$ cat src/rtl/rv_pipe_pkg.sv
// ---------------------------------------------------------------------------
// rv_pipe_pkg
// Shared types and constants for the in-order pipeline stages.
//   ctrl_t       : decoded control bundle carried from ID into EX
//   CTRL_NOP     : all-zero control bundle, used for bubbles
//   ALU_OP_*     : encodings of ctrl_t.alu_op
//   idex_act_e   : per-edge action selected by the ID/EX register
//   ctrl_gate()  : passes a control bundle only for a real instruction
// ---------------------------------------------------------------------------
package rv_pipe_pkg;

   typedef struct packed {
      logic       reg_write;
      logic       mem_read;
      logic       mem_write;
      logic       mem_to_reg;
      logic       alu_src;
      logic [1:0] alu_op;
      logic       branch;
   } ctrl_t;

   localparam ctrl_t CTRL_NOP = '0;

   localparam logic [1:0] ALU_OP_ADD    = 2'b00; // address / plain add
   localparam logic [1:0] ALU_OP_BRANCH = 2'b01; // compare for branch
   localparam logic [1:0] ALU_OP_RTYPE  = 2'b10; // decode funct3/funct7
   localparam logic [1:0] ALU_OP_ITYPE  = 2'b11; // decode funct3 only

   // Action applied to the ID/EX register on the next rising edge.
   typedef enum logic [1:0] {
      ACT_LOAD   = 2'b00,
      ACT_HOLD   = 2'b01,
      ACT_BUBBLE = 2'b10
   } idex_act_e;

   // A non-instruction must never carry live control into EX.
   function automatic ctrl_t ctrl_gate(input ctrl_t c, input logic valid);
      ctrl_t r;
      if (valid) begin
         r = c;
      end else begin
         r = CTRL_NOP;
      end
      return r;
   endfunction

endpackage

$ cat src/rtl/load_use_detect.sv
// ---------------------------------------------------------------------------
// load_use_detect
// Combinational load-use hazard compare. Flags when the instruction in ID
// reads a register that the load currently in EX will write; the load data
// is only available after MEM, so one bubble is required.
// Ports:
//   ex_valid_i     : EX holds a real instruction
//   ex_mem_read_i  : instruction in EX is a load
//   ex_rd_i        : destination register of the instruction in EX
//   id_valid_i     : ID holds a real instruction
//   id_rs1_i/rs2_i : ID source register addresses
//   id_uses_rs1_i/id_uses_rs2_i : ID instruction actually reads that source
//   load_use_o     : hazard present this cycle
// ---------------------------------------------------------------------------
module load_use_detect #(
   parameter int REG_AW = 5
) (
   input  logic              ex_valid_i,
   input  logic              ex_mem_read_i,
   input  logic [REG_AW-1:0] ex_rd_i,
   input  logic              id_valid_i,
   input  logic [REG_AW-1:0] id_rs1_i,
   input  logic [REG_AW-1:0] id_rs2_i,
   input  logic              id_uses_rs1_i,
   input  logic              id_uses_rs2_i,
   output logic              load_use_o
);

   logic w_ex_load;
   logic w_rs1_hit;
   logic w_rs2_hit;

   // x0 is hard-wired zero, so a load into x0 never creates a dependency.
   assign w_ex_load = ex_valid_i & ex_mem_read_i & (ex_rd_i != {REG_AW{1'b0}});

   // Address matches only count for operands the instruction really reads.
   assign w_rs1_hit = id_uses_rs1_i & (id_rs1_i == ex_rd_i);
   assign w_rs2_hit = id_uses_rs2_i & (id_rs2_i == ex_rd_i);

   assign load_use_o = w_ex_load & id_valid_i & (w_rs1_hit | w_rs2_hit);

endmodule

$ cat src/rtl/id_ex_pipeline_reg.sv
// ---------------------------------------------------------------------------
// id_ex_pipeline_reg
// ID/EX pipeline register with integrated load-use hazard detection.
// Captures operands, register addresses, funct fields and control from ID
// every cycle and presents them to the EX stage one cycle later. A
// load-use hazard turns the next edge into a single bubble and raises
// stall_o so PC and IF/ID hold; flush_i kills the stage; hold_i freezes it.
// Ports:
//   clk, rst_n            : clock, asynchronous active-low reset
//   flush_i, hold_i       : branch flush, downstream freeze
//   id_*_i                : decoded instruction from the ID stage
//   stall_o               : combinational stall request towards PC / IF/ID
//   id_ex_*_o             : registered copies consumed by EX/forwarding
//   load_use_cnt_o        : saturating count of load-use bubbles
// ---------------------------------------------------------------------------
module id_ex_pipeline_reg
   import rv_pipe_pkg::*;
#(
   parameter int XLEN   = 32,
   parameter int REG_AW = 5,
   parameter int CNT_W  = 32
) (
   input  logic              clk,
   input  logic              rst_n,
   input  logic              flush_i,
   input  logic              hold_i,
   input  logic              id_valid_i,
   input  logic [XLEN-1:0]   id_pc_i,
   input  logic [XLEN-1:0]   id_rs1_data_i,
   input  logic [XLEN-1:0]   id_rs2_data_i,
   input  logic [XLEN-1:0]   id_imm_i,
   input  logic [REG_AW-1:0] id_rs1_i,
   input  logic [REG_AW-1:0] id_rs2_i,
   input  logic [REG_AW-1:0] id_rd_i,
   input  logic              id_uses_rs1_i,
   input  logic              id_uses_rs2_i,
   input  logic [2:0]        id_funct3_i,
   input  logic              id_funct7b5_i,
   input  ctrl_t             id_ctrl_i,
   output logic              stall_o,
   output logic              id_ex_valid_o,
   output logic [XLEN-1:0]   id_ex_pc_o,
   output logic [XLEN-1:0]   id_ex_rs1_data_o,
   output logic [XLEN-1:0]   id_ex_rs2_data_o,
   output logic [XLEN-1:0]   id_ex_imm_o,
   output logic [REG_AW-1:0] id_ex_rs1_o,
   output logic [REG_AW-1:0] id_ex_rs2_o,
   output logic [REG_AW-1:0] id_ex_rd_o,
   output logic [2:0]        id_ex_funct3_o,
   output logic              id_ex_funct7b5_o,
   output ctrl_t             id_ex_ctrl_o,
   output logic [CNT_W-1:0]  load_use_cnt_o
);

   // Counter stops at all-ones instead of wrapping back to zero.
   function automatic logic [CNT_W-1:0] sat_inc(input logic [CNT_W-1:0] v);
      logic [CNT_W-1:0] r;
      if (v == {CNT_W{1'b1}}) begin
         r = v;
      end else begin
         r = v + CNT_W'(1);
      end
      return r;
   endfunction

   // ---------------- state ----------------
   logic              r_valid;
   logic [XLEN-1:0]   r_pc;
   logic [XLEN-1:0]   r_rs1_data;
   logic [XLEN-1:0]   r_rs2_data;
   logic [XLEN-1:0]   r_imm;
   logic [REG_AW-1:0] r_rs1;
   logic [REG_AW-1:0] r_rs2;
   logic [REG_AW-1:0] r_rd;
   logic [2:0]        r_funct3;
   logic              r_funct7b5;
   ctrl_t             r_ctrl;
   logic [CNT_W-1:0]  r_cnt;

   // ---------------- next-state ----------------
   logic              w_valid_nxt;
   logic [XLEN-1:0]   w_pc_nxt;
   logic [XLEN-1:0]   w_rs1_data_nxt;
   logic [XLEN-1:0]   w_rs2_data_nxt;
   logic [XLEN-1:0]   w_imm_nxt;
   logic [REG_AW-1:0] w_rs1_nxt;
   logic [REG_AW-1:0] w_rs2_nxt;
   logic [REG_AW-1:0] w_rd_nxt;
   logic [2:0]        w_funct3_nxt;
   logic              w_funct7b5_nxt;
   ctrl_t             w_ctrl_nxt;
   logic [CNT_W-1:0]  w_cnt_nxt;

   logic              w_load_use;
   logic              w_cnt_inc;
   idex_act_e         w_act;

   load_use_detect #(
      .REG_AW (REG_AW)
   ) u_load_use_detect (
      .ex_valid_i    (r_valid),
      .ex_mem_read_i (r_ctrl.mem_read),
      .ex_rd_i       (r_rd),
      .id_valid_i    (id_valid_i),
      .id_rs1_i      (id_rs1_i),
      .id_rs2_i      (id_rs2_i),
      .id_uses_rs1_i (id_uses_rs1_i),
      .id_uses_rs2_i (id_uses_rs2_i),
      .load_use_o    (w_load_use)
   );

   // A flush already discards the ID instruction, so there is nothing to stall.
   assign stall_o = (w_load_use | hold_i) & ~flush_i;

   // Select the edge action: flush beats hold beats load-use beats normal load.
   always_comb begin
      w_act     = ACT_LOAD;
      w_cnt_inc = 1'b0;
      if (flush_i) begin
         w_act = ACT_BUBBLE;
      end else if (hold_i) begin
         w_act = ACT_HOLD;
      end else if (w_load_use) begin
         w_act     = ACT_BUBBLE;
         w_cnt_inc = 1'b1;
      end else begin
         w_act = ACT_LOAD;
      end
   end

   // Build next register contents for the selected action.
   always_comb begin
      w_valid_nxt    = r_valid;
      w_pc_nxt       = r_pc;
      w_rs1_data_nxt = r_rs1_data;
      w_rs2_data_nxt = r_rs2_data;
      w_imm_nxt      = r_imm;
      w_rs1_nxt      = r_rs1;
      w_rs2_nxt      = r_rs2;
      w_rd_nxt       = r_rd;
      w_funct3_nxt   = r_funct3;
      w_funct7b5_nxt = r_funct7b5;
      w_ctrl_nxt     = r_ctrl;
      w_cnt_nxt      = r_cnt;

      case (w_act)
         ACT_LOAD: begin
            w_valid_nxt    = id_valid_i;
            w_pc_nxt       = id_pc_i;
            w_rs1_data_nxt = id_rs1_data_i;
            w_rs2_data_nxt = id_rs2_data_i;
            w_imm_nxt      = id_imm_i;
            w_rs1_nxt      = id_rs1_i;
            w_rs2_nxt      = id_rs2_i;
            w_funct3_nxt   = id_funct3_i;
            w_funct7b5_nxt = id_funct7b5_i;
            // A non-instruction must not write back or match forwarding.
            w_ctrl_nxt     = ctrl_gate(id_ctrl_i, id_valid_i);
            if (id_valid_i) begin
               w_rd_nxt = id_rd_i;
            end else begin
               w_rd_nxt = {REG_AW{1'b0}};
            end
         end
         ACT_HOLD: begin
            w_valid_nxt = r_valid;
         end
         ACT_BUBBLE: begin
            // Register addresses cleared so forwarding never matches a bubble;
            // datapath fields are left as-is since nothing consumes them.
            w_valid_nxt = 1'b0;
            w_ctrl_nxt  = CTRL_NOP;
            w_rd_nxt    = {REG_AW{1'b0}};
            w_rs1_nxt   = {REG_AW{1'b0}};
            w_rs2_nxt   = {REG_AW{1'b0}};
            if (w_cnt_inc) begin
               w_cnt_nxt = sat_inc(r_cnt);
            end else begin
               w_cnt_nxt = r_cnt;
            end
         end
         default: begin
            w_valid_nxt = 1'b0;
            w_ctrl_nxt  = CTRL_NOP;
            w_rd_nxt    = {REG_AW{1'b0}};
            w_rs1_nxt   = {REG_AW{1'b0}};
            w_rs2_nxt   = {REG_AW{1'b0}};
         end
      endcase
   end

   // ID/EX state register with asynchronous clear.
   always_ff @(posedge clk or negedge rst_n) begin
      if (!rst_n) begin
         r_valid    <= 1'b0;
         r_pc       <= {XLEN{1'b0}};
         r_rs1_data <= {XLEN{1'b0}};
         r_rs2_data <= {XLEN{1'b0}};
         r_imm      <= {XLEN{1'b0}};
         r_rs1      <= {REG_AW{1'b0}};
         r_rs2      <= {REG_AW{1'b0}};
         r_rd       <= {REG_AW{1'b0}};
         r_funct3   <= 3'b000;
         r_funct7b5 <= 1'b0;
         r_ctrl     <= CTRL_NOP;
         r_cnt      <= {CNT_W{1'b0}};
      end else begin
         r_valid    <= w_valid_nxt;
         r_pc       <= w_pc_nxt;
         r_rs1_data <= w_rs1_data_nxt;
         r_rs2_data <= w_rs2_data_nxt;
         r_imm      <= w_imm_nxt;
         r_rs1      <= w_rs1_nxt;
         r_rs2      <= w_rs2_nxt;
         r_rd       <= w_rd_nxt;
         r_funct3   <= w_funct3_nxt;
         r_funct7b5 <= w_funct7b5_nxt;
         r_ctrl     <= w_ctrl_nxt;
         r_cnt      <= w_cnt_nxt;
      end
   end

   assign id_ex_valid_o    = r_valid;
   assign id_ex_pc_o       = r_pc;
   assign id_ex_rs1_data_o = r_rs1_data;
   assign id_ex_rs2_data_o = r_rs2_data;
   assign id_ex_imm_o      = r_imm;
   assign id_ex_rs1_o      = r_rs1;
   assign id_ex_rs2_o      = r_rs2;
   assign id_ex_rd_o       = r_rd;
   assign id_ex_funct3_o   = r_funct3;
   assign id_ex_funct7b5_o = r_funct7b5;
   assign id_ex_ctrl_o     = r_ctrl;
   assign load_use_cnt_o   = r_cnt;

endmodule

$ cat config.mk
export PLATFORM = ihp-sg13g2
export DESIGN_NAME = id_ex_pipeline_reg
export DESIGN_NICKNAME = d
export VERILOG_FILES = /design/src/rtl/rv_pipe_pkg.sv /design/src/rtl/load_use_detect.sv /design/src/rtl/id_ex_pipeline_reg.sv
export SDC_FILE = /design/constraint.sdc
export NUM_CORES = 1
export LEC_CHECK = 0
export ABC_CLOCK_PERIOD_IN_PS = 2700
export BUFFER_PORTS_ARGS = -buffer_cell sg13g2_buf_4
export CORE_MARGIN = 30
export CORE_UTILIZATION = 52
export DETAILED_ROUTE_END_ITERATION = 12
export GPL_ROUTABILITY_DRIVEN = 0
export PLACE_DENSITY_LB_ADDON = 0.05
export SETUP_SLACK_MARGIN = 0.1
export SYNTH_ARGS = -nofsm -noshare
export SYNTH_HDL_FRONTEND = slang
export SYNTH_HIERARCHICAL = 1
export SYNTH_SLANG_ARGS = --single-unit
$ cat constraint.sdc
create_clock -name clk -period 2.7 [get_ports clk]
set_input_delay 0.135 -clock clk [delete_from_list [all_inputs] [get_ports clk]]
set_output_delay 0.135 -clock clk [all_outputs]
set_load 0.1 [all_outputs]
==> results of run 1 <==
synthesized netlist by cell type, drive strengths merged (10+ instances only):
library cell	number	area (µm²)
dfrbpq	188	9210
mux2	134	2430
inv	33	180
a22oi	24	260
buf	24	181
xor2	17	247
nor2	16	120
xnor2	15	218
nand4	12	131
nor3	12	116
nand3	11	99.8
nand2	10	72.6
state kept, by name, indices dropped and copies added, names as in the netlist:
| signal | count |
|---|---|
| id_ex_rs2_o | 5 |
| id_ex_valid_o | 1 |
| id_ex_funct7b5_o | 1 |
| id_ex_rs2_data_o | 32 |
| id_ex_funct3_o | 3 |
| id_ex_pc_o | 32 |
| id_ex_imm_o | 32 |
| id_ex_ctrl_o | 8 |
| id_ex_rd_o | 5 |
| load_use_cnt_o | 32 |
| id_ex_rs1_data_o | 32 |
| id_ex_rs1_o | 5 |
kinds of logic (layout without fill, tap and decap cells):
| group | after synthesis | in the layout | synth area share |
|---|---|---|---|
| buffers and inverters | 57 | 651 | 0.0263 |
| AO/OA/AOI/OAI | 36 | 36 | 0.0274 |
| flip-flops | 188 | 188 | 0.670 |
| XOR/XNOR | 32 | 32 | 0.0338 |
| AND/OR/NAND/NOR | 91 | 91 | 0.0662 |
| other | 0 | 1 | 0 |
| multiplexers | 134 | 134 | 0.177 |
cell type report:
class	count	area, µm²	share of cell area
multi-input combinational	293	4180	0.181
timing repair buffer	565	8050	0.348
inverter	33	180	0.00776
sequential	188	9210	0.398
antenna	1	5.44	0.000235
clock buffer	49	1500	0.0649
clock inverter	4	21.8	0.000940
routing by layer:
metal / track usage / wire length, µm / part of all wire
Metal2: 0.360 / 28300 / 0.56
Metal3: 0.183 / 19900 / 0.39
Metal5: 0 / 96 / 0.0019
Metal4: 0.00874 / 2380 / 0.047
worst paths after layout:
kind | cells past startpoint | to | start | slack [ns]
worst max-delay path | 8 | id_ex_rs2_data_o[25] | id_ex_rd_o[2] | 0.42
worst min-delay path | 2 | id_ex_rs2_data_o[30] | rst_n | 0.12
worst max register to register | 8 | id_ex_rs2_data_o[25] | id_ex_rd_o[2] | 0.42
worst min register to register | 1 | load_use_cnt_o[15] | load_use_cnt_o[15] | 0.30
max in group asynchronous | 5 | id_ex_pc_o[4] | rst_n | 1.80
min in group clk | 4 | id_ex_rd_o[4] | id_valid_i | 0.12
cells in the final DEF (no fill, tap or decap), types with 9 or more instances in the layout:
master / n
dlygate4sd3_1: 155
buf_16: 16
buf_4: 350
nand2_1: 10
mux2_1: 134
xnor2_1: 15
a21oi_1: 9
buf_8: 33
nand4_1: 12
nand3_1: 11
inv_1: 37
nor3_1: 11
dfrbpq_1: 188
xor2_1: 17
buf_1: 56
a22oi_1: 24
nor2_1: 15
worst register-to-register path: stages (launching register included):
cell and delay [ns]:
dfrbpq_1 0.25, xor2_1 0.17, nor4_2 0.07, nand3_1 0.05, a21oi_1 0.17, nor3_1 0.58, buf_1 0.35, buf_1 0.28
mux2_1 0.25
metrics by stage:
stage,utilization,total power [mW],instances,setup WS (ns),cell area (µm²)
2_1_floorplan,-,5.44,538,0.778,13800
3_3_place_gp,0.741,6.11,924,0.680,19100
3_5_place_dp,0.741,6.13,924,0.577,19100
4_1_cts,0.899,8.89,1132,0.583,23200
5_1_grt,0.899,9.22,1133,0.268,23200
6_report,0.899,9.05,1133,0.416,23200
power groups by stage:
| stage | Clock [mW] | Sequential (mW) | Combinational, mW |
|---|---|---|---|
| after floorplan | 0 | 5.22 | 0.219 |
| after global placement | 0 | 4.21 | 1.89 |
| after detailed placement | 0 | 4.23 | 1.91 |
| after CTS | 2.62 | 4.20 | 2.07 |
| after global routing | 2.82 | 4.24 | 2.16 |
| final | 2.71 | 4.23 | 2.11 |
timing repair:
action / 4_1_cts / 5_1_grt
endpoints found under the hold margin: 155 / 0
setup endpoints to repair: 0 / 0
hold buffers: 155 / 0
gates resized for setup: 0 / 0
setup buffers: 0 / 0
==> impl_metrics.toml, run 1 <==
[sta]
skew_ns = 0.0104
worst-slew-pin-transition_ns = 0.692
hold_viol = 0
holdWs_ns = 0.116
grt_setup_unrepaired = "no"
drv_fanout = 1
setup_tns_ns = 0
finalCritPeriodShare = 0.846
drv_slew = 0
slew_headroom = 0.724
setup_viol = 0
finalCriticalPeriod_ns = 2.28
fmax_mhz = 438

[placed_design]
port_buffers = 350
dpl.hpwl_um = 33700

[clock_network]
cts_made_buffers = 49
clkTransAtPathRegs_ns = 0.03
cts_sinks = 188
root_buffer = "buf_8"
clock_latency_ns = 0.38
cts_tree = "done"
cts_buffer_depth = 3
h-tree-depth = 5

[detailed_routing]
ant_nets = 0
remaining_drc_errors = 0
drt_iter0_markers = 484
drt_wl_total_um = 50700
wl_per_cell_um = 44.8
vias = 7111
dr.pass1.iters = 4
drt-vias-per-instance = 6.28

[floorplanning]
tap_cells = 0
pin_count = 351
start_util = 0.534
core_region_area_um2 = 25800
die_y_um = 223
dieWidth_um = 223
rows = 42
dieArea_um2 = 49600

[flow_run]
cap_violations = 0

[power_and_ir_drop]
sw_frac_of_total = 0.277
vdd_drop_max_uv = 18500
power.switching_mw = 2.51
power_frac_clock = 0.300
combPwrFrac = 0.233
p_int_mw = 6.54
powerDensity_nw_per_um2 = 391
p_seq_frac = 0.467
p_leak_nw = 472

[global_routing]
antenna_found_initial = 1
grt_pass1_vias = 7348
grt_pass1_wl_um = 69700
overflow = 0
grt_start_max_net_pins = 17
grt_use_total = 0.133

[layout]
drive_above_1_share = 0.361
area_growth_pct = 68.4
fin_nets = 1292
final.fill_count = 565

[setup_path]
cp.buffers_inverters = 2
endpoint_kind = "register"
cp_max_fo = 8
required_ns = 2.94
cp_slowest_stage_delay_ns = 0.58
crit_chain = "xor2_1 > nor4_2 > nand3_1 > a21oi_1 > nor3_1 > buf_1 > buf_1 > mux2_1"
arrival_ns = 2.53
crit_type = "register to register"
path_delay_family = "simple AND/OR/NAND/NOR gates"
cpMostUsedCell = "buf_1"
setup.worst_path.start_class = "register"
slowest_stage = "nor3_1"

[status]
violations = "max-fanout violations"
outcome = "finished with violations"

[synthesis]
synthFlopType = "dfrbpq_1"
syn_inst = 538
synth_fp_nets = 700
avgSynthCellArea_um2 = 25.6
ys_types = 28
syn_area_um2 = 13800
yosysWarnings = 4
yosysSeqAreaShare = 0.670
ys_seq_elements = 188

[hold_path]
min_path_type = "input port to asynchronous set/reset pin"
No activity file was read; power rests on OpenSTA's default activity.
==> run 2, diff against run 1 <==
--- a/config.mk
+++ b/config.mk
@@ -5,10 +5,10 @@
 export SDC_FILE = /design/constraint.sdc
 export NUM_CORES = 1
 export LEC_CHECK = 0
-export ABC_CLOCK_PERIOD_IN_PS = 2700
+export ABC_CLOCK_PERIOD_IN_PS = 1800
 export BUFFER_PORTS_ARGS = -buffer_cell sg13g2_buf_4
 export CORE_MARGIN = 30
-export CORE_UTILIZATION = 52
+export CORE_UTILIZATION = 44
 export DETAILED_ROUTE_END_ITERATION = 12
 export GPL_ROUTABILITY_DRIVEN = 0
 export PLACE_DENSITY_LB_ADDON = 0.05
==> constraint.sdc (replaced) <==
create_clock -name clk -period 1.8 [get_ports clk]
set_input_delay 0.09 -clock clk [delete_from_list [all_inputs] [get_ports clk]]
set_output_delay 0.09 -clock clk [all_outputs]
set_load 0.1 [all_outputs]
==> impl_metrics.toml, run 2 (same netlist as run 1, synthesis figures left out) <==
[sta]
drv_fanout = 1
grt_setup_unrepaired = "yes"
finalCritPeriodShare = 0.908
holdWs_ns = 0.0824
drv_slew = 0
skew_ns = 0.00770
slew_headroom = 0.876
setup_tns_ns = 0
worst_slack_ns = 0.165
setup_viol = 0
finalCriticalPeriod_ns = 1.64
hold_viol = 0
fmax_mhz = 612
worst-slew-pin-transition_ns = 0.311

[layout]
seqCellArea_um2 = 9220
area_growth_pct = 69.9
final_common_cell = "buf_4"
final.fill_count = 1067
multiInputGateArea_um2 = 4190
fin_nets = 1305
drive_above_1_share = 0.377
mostFrequentLayoutCells = "352 x buf_4, 183 x dfrbpq_1, 156 x dlygate4sd3_1, 134 x mux2_1, 53 x buf_1"
antennaDiodeCount = 0

[setup_path]
rrSetupSlack_ns = 0.16
slowest_stage = "nor4_2"
setup.worst_path.start_class = "register"
endpoint_kind = "register"
crit_type = "register to register"
arrival_ns = 1.89
required_ns = 2.05
cp_slowest_stage_delay_ns = 0.23
crit_chain = "xor2_1 > nor4_2 > nand3_1 > a21oi_2 > nand3_1 > nor4_2 > buf_2 > nand4_1 > nor2b_1"
cp_max_fo = 6

[global_routing]
grt_pass1_vias = 7026
grt_start_max_net_pins = 17
grt_use_total = 0.103
antenna_found_initial = 0
grt_pass1_wl_um = 62300
overflow = 0

[flow_run]
cap_violations = 0

[floorplanning]
start_util = 0.449
core_region_area_um2 = 30600
tap_cells = 0
rows = 46
dieWidth_um = 237
dieArea_um2 = 56100
pin_count = 351
die_y_um = 237

[detailed_routing]
vias = 6474
ant_nets = 0
remaining_drc_errors = 0
wl_per_cell_um = 39.1
drt-vias-per-instance = 5.64
drt_wl_total_um = 44800
dr.pass1.iters = 4
drt_iter0_markers = 356

[placed_design]
pre_cts_slack_ns = 0.0911
port_buffers = 350
dpl.hpwl_um = 33400

[clock_network]
clkTransAtPathRegs_ns = 0.03
cts_sinks = 188
cts_tree = "done"
cts_buffer_depth = 3
root_buffer = "buf_8"
clock_latency_ns = 0.37
h-tree-depth = 5
cts_made_buffers = 49

[hold_path]
min_path_type = "input port to register"

[status]
violations = "max-fanout violations"
outcome = "finished with violations"

[power_and_ir_drop]
p_leak_nw = 741
powerDensity_nw_per_um2 = 573
vdd_drop_max_uv = 6760
==> run 2: cell types whose count changed in the layout (fill, tap and decap cells not counted), sizes merged <==
cell / previous run / this run
dlygate4sd3: 155 / 156
antennanp: 1 / 0
buf: 459 / 473
==> run 2: critical path: cells and delay by family (launching register included) <==
family | cells | cell delay, ns
buffers and inverters | 1 | 0.14
AO/OA/AOI/OAI | 1 | 0.15
XOR/XNOR | 1 | 0.13
flip-flops | 1 | 0.21
AND/OR/NAND/NOR | 6 | 0.90
==> run 2: routing by layer <==
metal	track usage	wire length (µm)	up-vias
Metal1	-	-	3260
Metal4	0.00353	998	0
Metal3	0.150	18400	82
Metal2	0.273	25400	3132
Metal5	0	0	-
==> run 2: repair_timing <==
action	in CTS	in global routing
resized for setup	1	9
setup buffers	0	6
pin swaps	1	9
setup endpoints to repair	9	82
hold buffers	156	0
hold endpoints to repair	157	0
==> run 2: worst paths after layout <==
| check | cells after the start | endpoint | startpoint |
|---|---|---|---|
| max | 9 | load_use_cnt_o[30] | id_ex_rd_o[1] |
| min | 3 | id_ex_valid_o | id_valid_i |
| max reg2reg | 9 | load_use_cnt_o[30] | id_ex_rd_o[1] |
| min reg2reg | 2 | id_ex_rs1_o[2] | id_ex_rs1_o[2] |
| max in group asynchronous | 5 | id_ex_rs1_data_o[16] | rst_n |
| min in group asynchronous | 2 | id_ex_ctrl_o[2] | rst_n |
==> run 2: through the flow <==
step	instances	power, mW	instance area (µm²)	utilization
6_report	1147	13.4	23400	0.763
5_1_grt	1147	13.7	23400	0.763
4_1_cts	1141	13.4	23300	0.761
3_5_place_dp	930	9.20	19200	0.627
3_3_place_gp	929	9.17	19200	0.627
2_1_floorplan	538	8.17	13800	-
==> run 2: area by class of cell <==
class / count / share of cell area
Timing Repair Buffer: 578 / 0.353
Inverter: 33 / 0.00769
Clock buffer: 51 / 0.0650
Sequential cell: 188 / 0.394
Multi-Input combinational cell: 293 / 0.179
Clock inverter: 4 / 0.000932
==> run 2: where the power goes <==
part	switching, mW	internal, mW	total, mW
logic	2.06	1.07	3.13
clock network	1.31	2.66	3.97
registers	0.185	6.12	6.30
